$ cat config.mk
export PLATFORM = asap7
export DESIGN_NAME = ram_sync_clr_flat
export DESIGN_NICKNAME = d
export VERILOG_FILES = /design/src/rtl/ram_pkg.sv /design/src/rtl/ram_sync_clr_if.sv /design/src/rtl/ram_clr_seq.sv /design/src/rtl/ram_sync_clr.sv /design/src/flat_wrapper.sv
export SDC_FILE = /design/constraint.sdc
export NUM_CORES = 1
export LEC_CHECK = 0
export ABC_AREA = 1
export BUFFER_PORTS_ARGS = -buffer_cell BUFx4_ASAP7_75t_R
export CORE_ASPECT_RATIO = 0.8
export CORE_MARGIN = 1
export CORE_UTILIZATION = 30
export CORNER = BC
export DETAILED_ROUTE_END_ITERATION = 6
export PLACE_DENSITY = 0.44
export SLEW_MARGIN = 10
export SYNTH_ARGS = -nofsm -noshare
export SYNTH_HDL_FRONTEND = slang
export SYNTH_SLANG_ARGS = --single-unit
$ cat constraint.sdc
# times in ps, capacitances in fF
create_clock -name clk_i -period 450 [get_ports clk_i]
set_input_delay 22.5 -clock clk_i [delete_from_list [all_inputs] [get_ports clk_i]]
set_output_delay 22.5 -clock clk_i [all_outputs]
set_load 1 [all_outputs]
$ cat src/rtl/ram_pkg.sv
// Shared definitions for the synchronous clearable RAM: clear-sequencer state
// encoding, default geometry and the even-parity helper.
package ram_pkg;

    localparam int unsigned DW_DEF    = 4;
    localparam int unsigned AW_DEF    = 2;
    localparam int unsigned PAR_MAX_W = 64;

    typedef enum logic {
        S_CLEAR = 1'b0,
        S_READY = 1'b1
    } clr_state_e;

    // Even parity bit: makes the total count of ones in {par, word} even.
    // Callers zero-extend their word to PAR_MAX_W bits, which leaves the XOR unchanged.
    function automatic logic par_even(input logic [PAR_MAX_W-1:0] word);
        return ^word;
    endfunction

endpackage

$ cat src/rtl/ram_sync_clr_if.sv
// Access bus of ram_sync_clr.
// master: drives en/we/a/d/clr, receives q/qv/rdy (and perr when RAM_PARITY_EN is defined).
// slave : the RAM side.
interface ram_sync_clr_if #(
    parameter int unsigned DW = 4,
    parameter int unsigned AW = 2
) ();
    logic          en;
    logic          we;
    logic [AW-1:0] a;
    logic [DW-1:0] d;
    logic          clr;
    logic [DW-1:0] q;
    logic          qv;
    logic          rdy;
`ifdef RAM_PARITY_EN
    logic          perr;

    modport master (output en, we, a, d, clr, input q, qv, rdy, perr);
    modport slave  (input en, we, a, d, clr, output q, qv, rdy, perr);
`else
    modport master (output en, we, a, d, clr, input q, qv, rdy);
    modport slave  (input en, we, a, d, clr, output q, qv, rdy);
`endif
endinterface

$ cat src/rtl/ram_clr_seq.sv
// Clear sequencer: after reset or a clr pulse, walks every address once,
// requesting an INIT_VAL write each cycle, then reports ready.
//   clk_i      : clock, rising edge
//   rst_i      : asynchronous active-high reset
//   clr_i      : restart the clear walk from address 0
//   clr_we_o   : clear write request (high for the whole walk)
//   clr_addr_o : address being cleared
//   rdy_o      : array initialised, user accesses accepted
module ram_clr_seq
    import ram_pkg::*;
#(
    parameter int unsigned AW = AW_DEF
) (
    input  logic          clk_i,
    input  logic          rst_i,
    input  logic          clr_i,
    output logic          clr_we_o,
    output logic [AW-1:0] clr_addr_o,
    output logic          rdy_o
);

    localparam logic [AW-1:0] LAST_ADDR = {AW{1'b1}};

    clr_state_e    state_q, state_d;
    logic [AW-1:0] cnt_q, cnt_d;

    // State and counter registers
    always_ff @(posedge clk_i or posedge rst_i) begin
        if (rst_i) begin
            state_q <= S_CLEAR;
            cnt_q   <= '0;
        end else begin
            state_q <= state_d;
            cnt_q   <= cnt_d;
        end
    end

    // Next state; the compare at LAST_ADDR ends the walk before the counter wraps
    always_comb begin
        state_d = state_q;
        cnt_d   = cnt_q;
        case (state_q)
            S_CLEAR: begin
                if (clr_i) begin
                    cnt_d = '0;
                end else if (cnt_q == LAST_ADDR) begin
                    state_d = S_READY;
                    cnt_d   = '0;
                end else begin
                    cnt_d = cnt_q + AW'(1);
                end
            end
            S_READY: begin
                if (clr_i) begin
                    state_d = S_CLEAR;
                    cnt_d   = '0;
                end
            end
            default: state_d = S_CLEAR;
        endcase
    end

    assign clr_we_o   = (state_q == S_CLEAR);
    assign clr_addr_o = cnt_q;
    assign rdy_o      = (state_q == S_READY);

endmodule

$ cat src/rtl/ram_sync_clr.sv
// Synchronous single-port RAM with 1-cycle registered read, read-valid strobe
// and a hardware clear sequencer that fills the array with INIT_VAL.
// Optional feature macro: RAM_PARITY_EN (per-word even parity, perr output).
//   clk_i : clock, rising edge
//   rst_i : asynchronous active-high reset
//   bus   : ram_sync_clr_if.slave (en, we, a, d, clr in; q, qv, rdy [, perr] out)
module ram_sync_clr
    import ram_pkg::*;
#(
    parameter int unsigned   DW       = DW_DEF,
    parameter int unsigned   AW       = AW_DEF,
    parameter logic [DW-1:0] INIT_VAL = '0
) (
    input  logic              clk_i,
    input  logic              rst_i,
    ram_sync_clr_if.slave     bus
);

    localparam int unsigned DEPTH = 1 << AW;
`ifdef RAM_PARITY_EN
    localparam int unsigned WW = DW + 1;
`else
    localparam int unsigned WW = DW;
`endif

    logic [WW-1:0] mem_q [DEPTH];

    logic          clr_we;
    logic [AW-1:0] clr_addr;
    logic          rdy;

    ram_clr_seq #(.AW(AW)) u_clr_seq (
        .clk_i      (clk_i),
        .rst_i      (rst_i),
        .clr_i      (bus.clr),
        .clr_we_o   (clr_we),
        .clr_addr_o (clr_addr),
        .rdy_o      (rdy)
    );

    // A clr pulse takes priority: any access in the same cycle is dropped
    logic user_acc, wr_en, rd_en;
    assign user_acc = rdy & bus.en & ~bus.clr;
    assign wr_en    = clr_we | (user_acc & bus.we);
    assign rd_en    = user_acc & ~bus.we;

    // Single write port shared between the clear walk and the user
    logic [AW-1:0] wr_addr;
    logic [DW-1:0] wr_data;
    logic [WW-1:0] wr_word;
    logic [WW-1:0] rd_word;
    assign wr_addr = clr_we ? clr_addr : bus.a;
    assign wr_data = clr_we ? INIT_VAL : bus.d;
`ifdef RAM_PARITY_EN
    assign wr_word = {par_even(PAR_MAX_W'(wr_data)), wr_data};
`else
    assign wr_word = wr_data;
`endif
    assign rd_word = mem_q[bus.a];

    // Storage array; contents are established by the clear walk, not by reset
    always_ff @(posedge clk_i) begin
        if (wr_en) begin
            mem_q[wr_addr] <= wr_word;
        end
    end

    logic [DW-1:0] q_q;
    logic          qv_q;
`ifdef RAM_PARITY_EN
    logic          perr_q;

    // Read data, strobe and parity check registered together
    always_ff @(posedge clk_i or posedge rst_i) begin
        if (rst_i) begin
            q_q    <= '0;
            qv_q   <= 1'b0;
            perr_q <= 1'b0;
        end else begin
            qv_q <= rd_en;
            if (rd_en) begin
                q_q    <= rd_word[DW-1:0];
                perr_q <= par_even(PAR_MAX_W'(rd_word[DW-1:0])) != rd_word[DW];
            end
        end
    end

    assign bus.perr = perr_q;
`else
    // Read data and strobe; q holds between reads
    always_ff @(posedge clk_i or posedge rst_i) begin
        if (rst_i) begin
            q_q  <= '0;
            qv_q <= 1'b0;
        end else begin
            qv_q <= rd_en;
            if (rd_en) begin
                q_q <= rd_word[DW-1:0];
            end
        end
    end
`endif

    assign bus.q   = q_q;
    assign bus.qv  = qv_q;
    assign bus.rdy = rdy;

endmodule

$ cat src/flat_wrapper.sv
// flat-port wrapper written by rule: the top's interface ports become plain ports
module ram_sync_clr_flat import ram_pkg::*;
#(
    parameter int unsigned   DW       = DW_DEF,
    parameter int unsigned   AW       = AW_DEF,
    parameter logic [DW-1:0] INIT_VAL = '0
)
  (clk_i, rst_i, bus_en, bus_we, bus_a, bus_d, bus_clr, bus_q, bus_qv, bus_rdy);
  ram_sync_clr_if #(.DW(DW), .AW(AW)) bus_i ();
  input  logic clk_i;
  input  logic rst_i;
  input wire logic [$bits(bus_i.en)-1:0] bus_en;
  input wire logic [$bits(bus_i.we)-1:0] bus_we;
  input wire logic [$bits(bus_i.a)-1:0] bus_a;
  input wire logic [$bits(bus_i.d)-1:0] bus_d;
  input wire logic [$bits(bus_i.clr)-1:0] bus_clr;
  output wire logic [$bits(bus_i.q)-1:0] bus_q;
  output wire logic [$bits(bus_i.qv)-1:0] bus_qv;
  output wire logic [$bits(bus_i.rdy)-1:0] bus_rdy;
  assign bus_i.en = bus_en;
  assign bus_i.we = bus_we;
  assign bus_i.a = bus_a;
  assign bus_i.d = bus_d;
  assign bus_i.clr = bus_clr;
  assign bus_q = bus_i.q;
  assign bus_qv = bus_i.qv;
  assign bus_rdy = bus_i.rdy;
  ram_sync_clr #(.DW(DW), .AW(AW), .INIT_VAL(INIT_VAL)) u_core (.clk_i(clk_i), .rst_i(rst_i), .bus(bus_i));
endmodule
==> Word-level counts from Yosys, hierarchy flattened <==
Memories as Yosys holds them, arrays and structs flattened. A register that Yosys moved wholly into a read port is not among the register bits.
Cells that the tools add are included.
{ "word_totals": {"reg_bits": 4, "memories": 1, "in_bits": 11, "word_cells": 27, "mem_bits_rw": 16} }
{ "mem_list": {"columns": ["memory", "words", "word_bits", "read_ports", "rd_ports_with_merged_regs", "wr", "line_no", "text"], "rows": [
  ["u_core.mem_q", 4, 4, 1, 1, 1, "ram_sync_clr.sv:26", "logic [WW-1:0] mem_q [DEPTH];"]
]} }
{ "op_classes": {"bitwise": 8, "muxes": 12, "n_eq_ne": 2, "n_addsub": 1} }
{ "op_table": {"columns": ["cell", "count"], "rows": [
  ["2-bit 2-to-1 mux", 4],
  ["1-bit 2-to-1 mux", 5],
  ["1-bit AND", 4],
  ["4-bit 2-to-1 mux", 1],
  ["2-bit case mux with 2 select lines", 1],
  ["1-bit inverter", 3],
  ["2-bit by 1-bit adder with 2-bit output (second input constant)", 1],
  ["2-bit == test (second input constant)", 1],
  ["2-bit inequality test (second input constant)", 1],
  ["1-bit case mux with 2 select lines", 1],
  ["1-bit OR", 1]
]} }

==> Longest topological paths before layout <==
Gate-level depths: netlist (run 1).
{ "depth": {"ltp_word": 6, "mapped_depth": 8} }

==> By module <==
Synthesis (run 1) repeated with hierarchy kept, for this count alone.
{ "hier_totals": {"cells_unflattened": 178, "hier_area_um2": 23.620} }
{ "modules_own_cells": {"columns": ["mod", "area_each_um2", "cells_each", "instances"], "rows": [
  ["ram_sync_clr", 21.024, 160, 1],
  ["ram_clr_seq", 2.595, 18, 1]
]} }

==> Worst setup path after synthesis (run 1) <==
No wires, ideal clock.
{ "synth_timing": {"path_kind": "register to register", "start": "reg u_core.u_clr_seq.state_q (netlist: u_core.u_clr_seq.rdy_o)", "end": "mem u_core.mem_q[0][0] (netlist bit)", "stages_incl_launch_ff": 9, "required_time_ps": 434.6, "setup_ps": 15.4, "path_slack_ps": 292.0, "t_arrival_ps": 142.6, "n_path_buf": 3, "cell_sequence": "DFFASRHQNx1 > BUFx6f > NOR2x2 > AOI21x1 > BUFx6f > INVx4 > BUFx6f > OAI21x1 > NAND2x1"} }
{ "synth_via": {"elab_chain_cells": 6, "elab_cells_between_ends": 9} }
{ "synth_rtl": {"columns": ["element", "line_no", "text"], "rows": [
  ["from (decl)", "ram_clr_seq.sv:24", "clr_state_e state_q, state_d;"],
  ["from (signal assigned)", "ram_clr_seq.sv:33", "state_q <= state_d;"],
  ["1-bit AND (2 in series)", "ram_sync_clr.sv:43", "assign user_acc = rdy & bus.en & ~bus.clr;"],
  ["1-bit AND", "ram_sync_clr.sv:44", "assign wr_en = clr_we | (user_acc & bus.we);"],
  ["1-bit OR", "ram_sync_clr.sv:44", null],
  ["1-bit 2-to-1 mux", "ram_sync_clr.sv:63", "if (wr_en) begin"],
  ["1-bit 2-to-1 mux (not written as such)", "ram_sync_clr.sv:64", "mem_q[wr_addr] <= wr_word;"],
  ["to (decl)", "ram_sync_clr.sv:26", null]
]} }
Parallel ways exist; a longest one is shown, timed or not.

==> Worst setup path after layout (run 1) <==
{ "layout_timing": {"start": "reg u_core.u_clr_seq.state_q (netlist: u_core.u_clr_seq.rdy_o)", "end": "mem u_core.mem_q[0][2] (netlist bit)"} }
The elaborated chain is that of the path after synthesis.

==> results list, run 1 <==
- Along the worst path, the maximum fanout reaches 16.
* Sequential-to-total area share from yosys stat: between 30% and 40%
- Class of the most critical setup path: flop to flop
* Clk root buf: BUFx2_ASAP7_75t_R
* Final period util: roughly half
* Yosys synthesis warning count: 1
- The tool flagged a number of max-cap violations equal to 0.
- Fraction of synthesized cell area taken by the top area cell type: 20.27%
* DRC violation count after routing: 0
- The total area inside the core boundary comes to ~73 um^2.
- 0 antenna diodes ended up in the layout.
- Synth Instances: between 150 and 200
- Mean post-synth cell area: 0.1346 um^2
* Areal power density over the cells: about 8000 nW/um^2
- Global routing used 4.611% of the available tracks.
* Worst-Skew Late Latency: ~37 ps
- Starting Density: approximately 31%
- Status: finished, final reports clean
* Clock sink count: 24
* Fraction of layout instances using a drive strength above 1: between 20% and 30%
- Static power due to leakage: 15.62 nW
- After the last flow step, the layout net total stands at around 210.
* Crit start category: flop
* Post-layout instance area: 26.26 um^2
- Final number of setup-violating endpoints: 0
- Cell type contributing the most total cell area after synthesis: DFFHQNx1_ASAP7_75t_R
- 17 I/O pins were placed.
- Chip height: approximately 9.8 um
- Post-DP HPWL: between 300 and 400 um
- Setup repair after global routing missed its margin: no
- Number of levels in the clock H-tree: 1
- Worst-case setup margin in the final layout: 218.6 ps
- Instance area after placement: 25.82 um^2
* Critical path data required time: 480 ps
- For this run, the top clock speed supported by timing is between 4000 and 5000 MHz.
- CTS tree: done
- Fin Setup TNS: 0 ps
* Pins over their slew limit: 0
- Measured on the finished design, the core utilization comes to ~36%.
- Count of buffers added by post-CTS timing repair for setup: 0
- Routed wire length: approximately 400 um
* X dimension of the die: 11.79 um
- CTS max path bufs: 2
- Synth cell types: 24
* Wire length of the first global-routing pass: 669 um
* Final RePlAce weighted congestion: slightly above 0.5
- Number of fill cells in the layout: ~380
- Overall Power: about 220 uW
- Dominant synthesized flop cell: DFFHQNx1_ASAP7_75t_R
- Transition time at the pin with the least slew margin: 74.66 ps
- After synthesis the cells add up to approximately 23 um^2.
* Layout area overhead: 14.06%
- Setup Slack @ Placement: around 220 ps
* Most repeated cell in the gate-level netlist after synthesis: INVx1_ASAP7_75t_R
- Worst setup EP type: flop
* Via-to-Cell Ratio: approximately 5.4
* Global route total overflow: 0
- By area the synthesized netlist is led by DFFHQNx1_ASAP7_75t_R 20%, DFFASRHQNx1_ASAP7_75t_R 13%, NAND3x1_ASAP7_75t_R 12%.
- Die area: 116.0 um^2
- Pin count of the biggest net entering global routing: 17
* Count of input and output buffers: 16
- IR analysis of the VDD net gives a maximum drop of between 1500 and 2000 uV.
* Avg WL per Cell: approximately 1.6 um
- Iteration-0 DRC count of the detailed router: 5
- Once detail routing completed, the nets flagged for antenna violations numbered 0.
- Post-synth ARST share: approximately 33%
- Number of iterations in the first detailed-routing pass: 2
- The number of failing hold endpoints at the final stage is 0.
* Post-layout min period: 231.4 ps
- Number of buffers created by CTS: 3
* Critical path data arrival time: between 200 and 300 ps
* Flop and latch count out of synthesis: 24
* Hold Crit Class: input port to flop
* Skew final: roughly 1.6 ps
* Clock transition time at the flip-flop clock pins of the worst setup and hold paths: 30 ps
- Headroom to the max-slew limit came out at between 70% and 80%.
- Vias in the first global route: between 1000 and 1500
- Sorting the synthesized cells by how often they occur yields 28 x INVx1_ASAP7_75t_R, 20 x NAND2x1_ASAP7_75t_R, 17 x NAND3x1_ASAP7_75t_R.
- Row generation in the floorplan step produced 28 rows.
- Vias: around 1400
## placed cells by master, fill, tap and decap left out
cell                      n
AND3x1_ASAP7_75t_R        1
AO21x1_ASAP7_75t_R       12
INVx4_ASAP7_75t_R         1
NAND2x2_ASAP7_75t_R       8
OAI21x1_ASAP7_75t_R      16
NOR2x2_ASAP7_75t_R        8
TIEHIx1_ASAP7_75t_R       8
BUFx4_ASAP7_75t_R        16
BUFx10_ASAP7_75t_R        1
INVx3_ASAP7_75t_R         1
NAND3x1_ASAP7_75t_R      17
AOI211x1_ASAP7_75t_R      1
NAND2x1_ASAP7_75t_R      20
AND2x2_ASAP7_75t_R        4
AOI21x1_ASAP7_75t_R       9
DFFHQNx1_ASAP7_75t_R     16
INVx5_ASAP7_75t_R         1
AND2x6_ASAP7_75t_R        4
BUFx2_ASAP7_75t_R         5
NOR2x1_ASAP7_75t_R        8
INVx1_ASAP7_75t_R        28
OA21x2_ASAP7_75t_R        1
DFFASRHQNx1_ASAP7_75t_R   8
## sequential cells by signal (all words and copies together) (netlist names)
register,flops
u_core.bus.qv,1
u_core.mem_q,16
u_core.u_clr_seq.clr_addr_o,2
u_core.bus.q,4
u_core.u_clr_seq.rdy_o,1
## worst paths after layout
path                                                       start                                         end  slack [ps]  cells past startpoint
worst min-delay path                                     bus_clr  u_core.u_clr_seq.clr_addr_o[1]$_DFFE_PP0P_           3                      3
max in group asynchronous                                  rst_i            u_core.u_clr_seq.rdy_o$_DFF_PP0_         430                      3
min in group asynchronous                                  rst_i                 u_core.bus.q[0]$_DFFE_PP0P_           5                      3
worst max register to register  u_core.u_clr_seq.rdy_o$_DFF_PP0_                u_core.mem_q[0][2]$_DFFE_PP_         219                      6
worst max-delay path            u_core.u_clr_seq.rdy_o$_DFF_PP0_                u_core.mem_q[0][2]$_DFFE_PP_         219                      6
worst min register to register      u_core.mem_q[3][1]$_DFFE_PP_                u_core.mem_q[3][1]$_DFFE_PP_          44                      3
## layer usage
| layer | track usage (%) | wire, um |
|---|---|---|
| M4 | 1.572 | 18 |
| M2 | 10.63 | 178 |
| M6 | 0 | 0 |
| M7 | 0 | 0 |
| M5 | 1.285 | 13 |
| M3 | 8.947 | 188 |
## critical path, cell delays in order (launching register included)
cell and delay (ps):
DFFASRHQNx1_ASAP7_75t_R 75, INVx5_ASAP7_75t_R 27, AOI21x1_ASAP7_75t_R 37, BUFx10_ASAP7_75t_R 33
INVx4_ASAP7_75t_R 21, OAI21x1_ASAP7_75t_R 10, NAND2x1_ASAP7_75t_R 11
## area by class of cell
type | count | area, um^2 | share of cell area (%)
clock inverter | 1 | 0.07290 | 0.2776
multi-input combinational | 109 | 12.89 | 49.08
tap | 56 | 1.633 | 6.219
inverter | 30 | 1.414 | 5.386
sequential | 24 | 7.698 | 29.32
clock buffer | 3 | 0.2187 | 0.8329
tie | 8 | 0.3499 | 1.333
timing repair buffer | 19 | 1.983 | 7.551
## logic make-up after synthesis
kind of cell | share of synthesized area [%]
compound gates | 18.43
flops | 33.44
buf+inv | 10.39
other cells | 0.1900
simple gates | 37.56
## what timing repair did
action | in CTS | in global routing
hold buffers | 2 | 0
gates resized for setup | 0 | 0
endpoints found under the hold margin | 9 | 0
## stage by stage
stage,std cells,hold slack (ps)
detailed placement,244,35.28
CTS,250,1.440
global route,250,0.4600
floorplan,178,17.08
finish,250,3.370
global placement,243,34.70
## power breakdown
part	switching (mW)	leakage (nW)	internal (mW)
combinational	0.0469	11.9	0.0329
sequential	0.00714	3.56	0.0923
clock	0.0267	0.179	0.0105
No activity file was read; power rests on OpenSTA's default activity.
==> run 2: changes to the inputs <==
--- a/config.mk
+++ b/config.mk
@@ -5,14 +5,14 @@
 export SDC_FILE = /design/constraint.sdc
 export NUM_CORES = 1
 export LEC_CHECK = 0
-export ABC_AREA = 1
+export ABC_AREA = 0
 export BUFFER_PORTS_ARGS = -buffer_cell BUFx4_ASAP7_75t_R
 export CORE_ASPECT_RATIO = 0.8
 export CORE_MARGIN = 1
 export CORE_UTILIZATION = 30
 export CORNER = BC
 export DETAILED_ROUTE_END_ITERATION = 6
-export PLACE_DENSITY = 0.44
+export PLACE_DENSITY = 0.46
 export SLEW_MARGIN = 10
 export SYNTH_ARGS = -nofsm -noshare
 export SYNTH_HDL_FRONTEND = slang
==> constraint.sdc (replaced) <==
# times in ps, capacitances in fF
create_clock -name clk_i -period 205 [get_ports clk_i]
set_input_delay 10.25 -clock clk_i [delete_from_list [all_inputs] [get_ports clk_i]]
set_output_delay 10.25 -clock clk_i [all_outputs]
set_load 1 [all_outputs]
==> run 2 against run 1 <==
Maximum frequency grew 46%. Highest routed layer unchanged. Power grew 84%. Clock power rose to 2.6 times the previous value. Core utilization is 2.0 points higher. Via count fell by 14%. Combinational power is 28% higher. Register-to-register slack got worse by 170 ps. Global-route usage about the same. First-iteration DRC count increased to 8.0 times the previous value.
==> results list, run 2 <==
- Status: finished, final reports clean (unchanged).
- The top cell family by delay on the critical path was flip-flops (was buffers and inverters).
- The number of buffers created by CTS is 3 (unchanged).
- The class of the worst hold path is input port to flop (unchanged).
* Dominant cells by area after synthesis: DFFHQNx1_ASAP7_75t_R 28%, DFFASRHQNx1_ASAP7_75t_R 18%, AO32x1_ASAP7_75t_R 9.7% (was DFFHQNx1_ASAP7_75t_R 20%, DFFASRHQNx1_ASAP7_75t_R 13%, NAND3x1_ASAP7_75t_R 12%)
- The via density per instance came to 5.729 (was 5.404).
- The arrival time reported for the critical path endpoint was 184 ps (was 262 ps).
* Yosys synthesis warning count: 1 (unchanged)
- Number of iterations in the first detailed-routing pass: 3 (was 2)
- The final-report max-slew violation count is 0 (unchanged).
* Number of routed nets with antenna violations: 0 (unchanged)
- Iteration-0 DRC count of the detailed router: 40 (was 5)
* Net total in the final layout: 167 (was 206)
* Static power due to leakage: 11.40 nW (was 15.62 nW)
- Flip-flop count of the largest register after layout: 16 (unchanged)
* Count of input and output buffers: 16 (unchanged)
- Capture point of the worst reg-to-reg path: u_core.bus.q[3]$_DFFE_PP0P_ (was u_core.mem_q[0][2]$_DFFE_PP_)
- Dominant synthesized flop cell: DFFHQNx1_ASAP7_75t_R (unchanged)
* Maximum ir drop on the vdd rail: 3410 uV (was 1804 uV)
* Post-synth ARST share: 33.33% (unchanged)
- The summed area of non-filler cells in the final layout was 20.34 um^2 (was 26.26 um^2).
- The slew at the pin with the worst max-slew slack was 63.36 ps (was 74.66 ps).
- Areal power density over the cells: 19550 nW/um^2 (was 8240 nW/um^2)
- The highest fanout seen on the critical path was 6 (was 16).
* Sw Ratio: 26.73% (was 37.32%)
- Setup repair after global routing missed its margin: no (unchanged)
- Number of fill cells in the layout: 280 (was 382)
- Clk root buf: BUFx2_ASAP7_75t_R (unchanged)
- Number of I/O pins: 17 (unchanged)
- Clock power frac: 24.0% (was 17.2%)
* Vias in the first global route: 1082 (was 1370)
- The number of synthesized register bits came to 24 (unchanged).
- The register ranked first by flip-flop count is u_core.mem_q (unchanged).
* Class of the most critical setup path: flop to flop (unchanged)
- List of cells traversed by the critical path: OR4x2 > INVx2 > OA21x2 (was INVx5 > AOI21x1 > BUFx10 > INVx4 > OAI21x1 > NAND2x1).
- Logic gate share of total power: 25.7% (was 36.9%)
- The final hold slack came to 3.144 ps (was 3.370 ps).
- The global-route wire length before repair came to 520 um (was 669 um).
- Fraction of synthesized cell area taken by the top area cell type: 27.59% (was 20.27%)
- Synth Instances: 128 (was 171)
* Worst setup EP type: flop (unchanged)
* Global-route total usage across every layer: 4.594% (was 4.611%)
- Row Count: 24 (was 28)
- The height of the die was 8.715 um (was 9.835 um).
- The endpoint of the worst hold-timing path was u_core.bus.qv$_DFF_PP0_ (was u_core.u_clr_seq.clr_addr_o[1]$_DFFE_PP0P_).
* Final period util: 77.50% (was 51.43%)
- The leading area contributor after synthesis is DFFHQNx1_ASAP7_75t_R (unchanged).
* Max Cap Viol: 0 (unchanged)
- Final RePlAce weighted congestion: 0.5358 (was 0.5151)
- The worst stage delay on the critical path is 70 ps (was 75 ps).
- Leading post-synthesis cells by instance count: 25 x INVx1_ASAP7_75t_R, 16 x DFFHQNx1_ASAP7_75t_R, 14 x AO32x1_ASAP7_75t_R (was 28 x INVx1_ASAP7_75t_R, 20 x NAND2x1_ASAP7_75t_R, 17 x NAND3x1_ASAP7_75t_R)
- The worst clock skew came to 2.372 ps (was 1.561 ps).
* Synth cell types: 23 (was 24)
* Worst path slowest cell: DFFASRHQNx1_ASAP7_75t_R (unchanged)
* Share of total power in sequential cells: 50.3% (was 45.9%)
* Die area: 90.58 um^2 (was 116.0 um^2)
- Placeable core area: 53.89 um^2 (was 73.48 um^2)
* Final core area utilization: 37.74% (was 35.73%)
- The layout-stage area growth over the synthesis result came to 20.26% (was 14.06%).
- Worst-Skew Late Latency: 36 ps (was 37 ps)
* Area taken by multi-input logic gates: 7.086 um^2 (was 12.89 um^2)
- The reg-to-reg startpoint was u_core.u_clr_seq.rdy_o$_DFF_PP0_ (unchanged).
* Fin Setup TNS: 0 ps (unchanged)
* Overall Power: 397.7 uW (was 216.4 uW)
* F_max: 6294 MHz (was 4321 MHz)
- Post-synthesis cell area: 16.91 um^2 (was 23.02 um^2)
- Post-DP HPWL: 265 um (was 328.2 um)
- Critical path data required time: 230 ps (was 480 ps)
- The number of cells on the worst reg-to-reg path was 3 (was 6).
- CTS tree: done (unchanged)
- Count of buffers added by post-CTS timing repair for setup: 0 (unchanged)
- Design internal power: 291.4 uW (was 135.6 uW)
- The die width was 10.39 um (was 11.79 um).
- The share of final-layout standard cells stronger than drive strength 1 came to 34.84% (was 25.77%).
* Worst-case register-to-register setup slack: 46 ps (was 219 ps)
- Buffer and inverter count on the worst path: 1 (was 3)
* Crit start category: flop (unchanged)
- Sequential-to-total area share from yosys stat: 45.52% (was 33.44%)
- Launch instance of the worst min-delay path: bus_en (was bus_clr)
* Pin count of the biggest net entering global routing: 23 (was 17)
- Global route total overflow: 0 (unchanged)
* Number of levels in the clock H-tree: 1 (unchanged)
* DRC violation count after routing: 0 (unchanged)
- The cell depth of the worst hold path was 4 (was 3).
* Mean post-synth cell area: 0.1321 um^2 (was 0.1346 um^2)
* Instance area after placement: 19.58 um^2 (was 25.82 um^2)
- Footprint of the flip-flops and latches: 7.698 um^2 (unchanged)
- The clock period minus final worst setup slack was 158.9 ps (was 231.4 ps).
* Final number of setup-violating endpoints: 0 (unchanged)
* Clock transition time at the flip-flop clock pins of the worst setup and hold paths: 30 ps (about the same)
- Routed wire length: 323 um (was 397 um)
* Avg WL per Cell: 1.591 um (was 1.588 um)
- Diode count: 0 (unchanged)
- The buffer levels on the longest clock path was 2 (unchanged).
- Most frequent cells in the layout: 25 x INVx1_ASAP7_75t_R, 16 x BUFx4_ASAP7_75t_R, 16 x DFFHQNx1_ASAP7_75t_R (was 28 x INVx1_ASAP7_75t_R, 20 x NAND2x1_ASAP7_75t_R, 17 x NAND3x1_ASAP7_75t_R).
- The leading cell type in the layout, fill and taps excluded is INVx1_ASAP7_75t_R (unchanged).
- The count of vias placed by the detailed router came to 1163 (was 1351).
- The max-slew headroom at the worst pin was 80.20% (was 76.67%).
- Most repeated cell in the gate-level netlist after synthesis: INVx1_ASAP7_75t_R (unchanged)
- Net Switching: 106.3 uW (was 80.74 uW)
- Endpoints failing hold: 0 (unchanged)
- The initial core utilization was 31.39% (was 31.33%).
- The count of clock tree sinks is 24 (unchanged).
## run 2: power groups by stage
stage	Combinational (mW)	Clock [mW]	Sequential, mW
3_3_place_gp	0.101	0	0.207
4_1_cts	0.103	0.0981	0.200
5_1_grt	0.108	0.101	0.201
6_report	0.102	0.0953	0.200
3_5_place_dp	0.101	0	0.207
2_1_floorplan	0.0673	0	0.204
## run 2: how the worst max path moves through the flow
stage | from | endpoint | cells after the start
after floorplan | u_core.u_clr_seq.rdy_o$_DFF_PP0_ | u_core.bus.q[0]$_DFFE_PP0P_ | 4
after global placement | u_core.u_clr_seq.rdy_o$_DFF_PP0_ | u_core.bus.q[2]$_DFFE_PP0P_ | 3
after detailed placement | u_core.u_clr_seq.rdy_o$_DFF_PP0_ | u_core.bus.q[3]$_DFFE_PP0P_ | 3
after CTS | u_core.u_clr_seq.rdy_o$_DFF_PP0_ | u_core.bus.q[3]$_DFFE_PP0P_ | 3
after global routing | u_core.u_clr_seq.rdy_o$_DFF_PP0_ | u_core.bus.q[3]$_DFFE_PP0P_ | 3
final | u_core.u_clr_seq.rdy_o$_DFF_PP0_ | u_core.bus.q[3]$_DFFE_PP0P_ | 3
## run 2: worst min-delay path, stage by stage
cell	delay, ps
BUFx4_ASAP7_75t_R	16
INVx1_ASAP7_75t_R	5
OR4x2_ASAP7_75t_R	15
INVx2_ASAP7_75t_R	8
## run 2: what timing repair did
item / in CTS / in global routing
resized for setup: 0 / 0
hold buffers: 5 / 0
hold endpoints to repair: 12 / 0
## run 2: area by class of cell
| type | count | share of cell area [%] |
|---|---|---|
| Sequential cell | 24 | 37.85 |
| Multi-Input combinational cell | 69 | 34.84 |
| Timing Repair Buffer | 21 | 9.821 |
| Inverter | 29 | 6.953 |
| Tap cell | 48 | 6.882 |
| Clock buffer | 4 | 1.935 |
| Tie cell | 8 | 1.720 |
## run 2: cell families after synthesis
logic type | synth area share [%]
buffers and inverters | 12.33
XOR/XNOR | 0.9483
AND/OR/NAND/NOR | 20.69
AO/OA/AOI/OAI | 20.26
flip-flops | 45.52
other | 0.2586
## run 2: per-stage QoR
step	worst slack [ps]	cells
2_1_floorplan	71.54	135
3_3_place_gp	51.66	194
3_5_place_dp	50.34	194
4_1_cts	46.13	203
5_1_grt	42.71	203
6_report	46.13	203
## run 2: metal layers
layer / vias to the layer above / wire length [um] / GRT usage (%)
M7: - / 0 / 0
M2: 632 / 143 / 10.86
M4: 14 / 18 / 1.892
M6: 0 / 0 / 0
M5: 0 / 17 / 1.817
M3: 36 / 144 / 7.960
M1: 481 / - / -
==> run 3: changes to the inputs <==
==> constraint.sdc (replaced) <==
# times in ps, capacitances in fF
create_clock -name clk_i -period 145 [get_ports clk_i]
set_input_delay 7.25 -clock clk_i [delete_from_list [all_inputs] [get_ports clk_i]]
set_output_delay 7.25 -clock clk_i [all_outputs]
set_load 1 [all_outputs]
==> run 3 against run 2 <==
Sequential cell count stayed put. Largest cell class unchanged. Critical path type unchanged. Combinational power is 54% higher. Sequential power is 39% higher. Critical endpoint is now u_core.bus.q[1]$_DFFE_PP0P_.
==> results list, run 3 (synthesized netlist as in run 2, its figures left out) <==
- CTS max path bufs: 2 (unchanged)
* Setup crit end: u_core.bus.q[1]$_DFFE_PP0P_ (was u_core.bus.q[3]$_DFFE_PP0P_)
- Setup repair after global routing missed its margin: no (unchanged)
- Max Cap Viol: 0 (unchanged)
* Placeable core area: 53.89 um^2 (unchanged)
- Areal power density over the cells: 27460 nW/um^2 (was 19550 nW/um^2)
- Status: finished, final reports clean (unchanged)
- R2R cell count: 4 (was 3)
- Post-layout instance area: 20.75 um^2 (was 20.34 um^2)
- The overall routing resource usage came to 4.672% (was 4.594%).
- The height of the die came to 8.715 um (unchanged).
- The highest fanout seen on the critical path is 6 (unchanged).
- The worst clock skew is 2.357 ps (was 2.372 ps).
- The number of cells after detailed placement was 197 (was 194).
- The detailed-routing iteration count for the pre-antenna-repair pass was 3 (unchanged).
- The layout-stage area growth over the synthesis result was 22.67% (was 20.26%).
- Critical path data arrival time: 166 ps (was 184 ps)
* Global route total overflow: 0 (unchanged)
- Fin Setup TNS: 0 ps (unchanged)
- Pin count of the biggest net entering global routing: 23 (unchanged)
- Number of I/O pins: 17 (unchanged)
- Die area: 90.58 um^2 (unchanged)
* Number of fill cells in the layout: 270 (was 280)
* Post-DP HPWL: 268.7 um (was 265 um)
- The max-slew headroom at the worst pin is 81.81% (was 80.20%).
* Post-layout min period: 140.6 ps (was 158.9 ps)
- Setup Slack @ Placement: 6.715 ps (was 50.34 ps)
- The number of port buffers is 16 (unchanged).
- The number of diodes was 0 (unchanged).
- The final setup violation count is 0 (unchanged).
- Clock transition time at the flip-flop clock pins of the worst setup and hold paths: 31 ps (was 30 ps)
- Net total in the final layout: 171 (was 167)
- The buffer count from post-CTS setup fixing was 0 (unchanged).
* Routed M4 length: 23 um (was 18 um)
* Routed wire length: 330 um (was 323 um)
- Startpoint of the worst setup timing path: u_core.u_clr_seq.rdy_o$_DFF_PP0_ (unchanged)
- The post-route fraction of the period consumed by the critical path was 96.99% (was 77.50%).
- Critical path data required time: 170 ps (was 230 ps)
- The element type at the critical path start is a flop (unchanged).
- Number of routed nets with antenna violations: 0 (unchanged)
* Transition time at the pin with the least slew margin: 58.22 ps (was 63.36 ps)
* Wire length of the first global-routing pass: 530 um (was 520 um)
* Static power due to leakage: 11.93 nW (was 11.40 nW)
- The register ranked first by flip-flop count is u_core.mem_q (unchanged).
- CTS tree: done (unchanged)
* Capture point of the worst reg-to-reg path: u_core.bus.q[1]$_DFFE_PP0P_ (was u_core.bus.q[3]$_DFFE_PP0P_)
- Number of buffers created by CTS: 3 (unchanged)
- Clock sink count: 24 (unchanged)
- Vias: 1219 (was 1163)
* F_max: 7111 MHz (was 6294 MHz)
- The reg-to-reg startpoint was u_core.u_clr_seq.rdy_o$_DFF_PP0_ (unchanged).
- The utilization of the core after routing was 38.50% (was 37.74%).
* Number of standard cells in the layout, taps in and fillers out: 207 (was 203)
- Starting Density: 31.39% (unchanged)
- Total routed wire length on the M2 layer: 139 um (was 143 um)
- DRC violation count after routing: 0 (unchanged)
* M3 wirelength from detailed routing: 151 um (was 144 um)
* Number of levels in the clock H-tree: 1 (unchanged)
* X dimension of the die: 10.39 um (unchanged)
* Most frequent cells in the layout: 25 x INVx1_ASAP7_75t_R, 16 x BUFx4_ASAP7_75t_R, 16 x DFFHQNx1_ASAP7_75t_R (unchanged)
- Worst setup EP type: flop (unchanged)
- Commonest non-fill, non-tap cell in the layout: INVx1_ASAP7_75t_R (unchanged)
* Hold Crit Class: input port to flop (unchanged)
* Endpoints failing hold: 0 (unchanged)
- Worst-case register-to-register setup slack: 4 ps (was 46 ps)
- Avg WL per Cell: 1.594 um (was 1.591 um)
- Final RePlAce weighted congestion: 0.5261 (was 0.5358)
- The cell chosen for the clock root is BUFx2_ASAP7_75t_R (unchanged).
- Fraction of layout instances using a drive strength above 1: 36.48% (was 34.84%)
* Pins over their slew limit: 0 (unchanged)
- The via density per instance came to 5.889 (was 5.729).
* Row Count: 24 (unchanged)
- Maximum ir drop on the vdd rail: 6655 uV (was 3410 uV)
- The flip-flop count of the largest register, all copies and words added was 16 (unchanged).
* Iteration-0 DRC count of the detailed router: 51 (was 40)
- The via count of the first global-routing pass is 1131 (was 1082).
- The cell area after placement was 19.90 um^2 (was 19.58 um^2).
* Worst-case setup margin in the final layout: 4.368 ps (was 46.13 ps)
- Worst-Skew Late Latency: 36 ps (about the same)
* Class of the most critical setup path: flop to flop (unchanged)
run 3: cell types whose count changed in the layout (fill, tap and decap cells not counted), sizes merged:
cell  change
BUF       +4
run 3: where the power goes:
part	internal, mW	switching, mW
Clock	0.0594	0.0750
Combinational	0.0892	0.0676
Sequential	0.269	0.00949
Total	0.418	0.152
run 3: routing by layer:
| layer | track usage [%] | part of all wire (%) |
|---|---|---|
| M2 | 10.70 | 42 |
| M6 | 0 | 0 |
| M7 | 0 | 0 |
| M3 | 8.477 | 46 |
| M4 | 1.936 | 7.0 |
| M5 | 1.724 | 4.8 |
run 3: repair_timing:
item                                   in CTS  in global routing
setup endpoints to repair                   0                  4
gates resized for setup                     0                  1
hold buffers                                6                  0
endpoints found under the hold margin      12                  0
run 3: cell type report:
cell class	count	area, um^2	share of cell area [%]
Inverter	29	1.429	6.887
Timing Repair Buffer	25	2.391	11.52
Clock buffer	4	0.3937	1.897
Multi-Input combinational cell	69	7.086	34.15
Sequential cell	24	7.698	37.10
Tie cell	8	0.3499	1.687
Tap cell	48	1.400	6.746
run 3: stage by stage:
step	hold WS [ps]	total power, mW
5_1_grt	0.1875	0.5885
3_5_place_dp	23.03	0.4415
2_1_floorplan	2.900	0.3836
3_3_place_gp	22.50	0.4415
6_report	0.1618	0.5698
4_1_cts	0.2966	0.5738
run 3: worst min path at each step:
stage | start | to | slack (ps) | cells past startpoint
after floorplan | bus_clr | u_core.u_clr_seq.rdy_o$_DFF_PP0_ | 3 | 1
after global placement | rst_i | u_core.u_clr_seq.clr_addr_o[0]$_DFFE_PP0P_ | 23 | 2
after detailed placement | rst_i | u_core.u_clr_seq.rdy_o$_DFF_PP0_ | 23 | 2
after CTS | bus_en | u_core.bus.qv$_DFF_PP0_ | 0.3 | 4
after global routing | bus_d[2] | u_core.mem_q[1][2]$_DFFE_PP_ | 0.2 | 3
final | bus_en | u_core.bus.qv$_DFF_PP0_ | 0.2 | 4
run 3: worst max-delay path, stage by stage, from the launching register on:
cell,delay [ps]
DFFASRHQNx1_ASAP7_75t_R,46
BUFx6f_ASAP7_75t_R,19
OR4x2_ASAP7_75t_R,36
INVx3_ASAP7_75t_R,11
OA21x2_ASAP7_75t_R,16
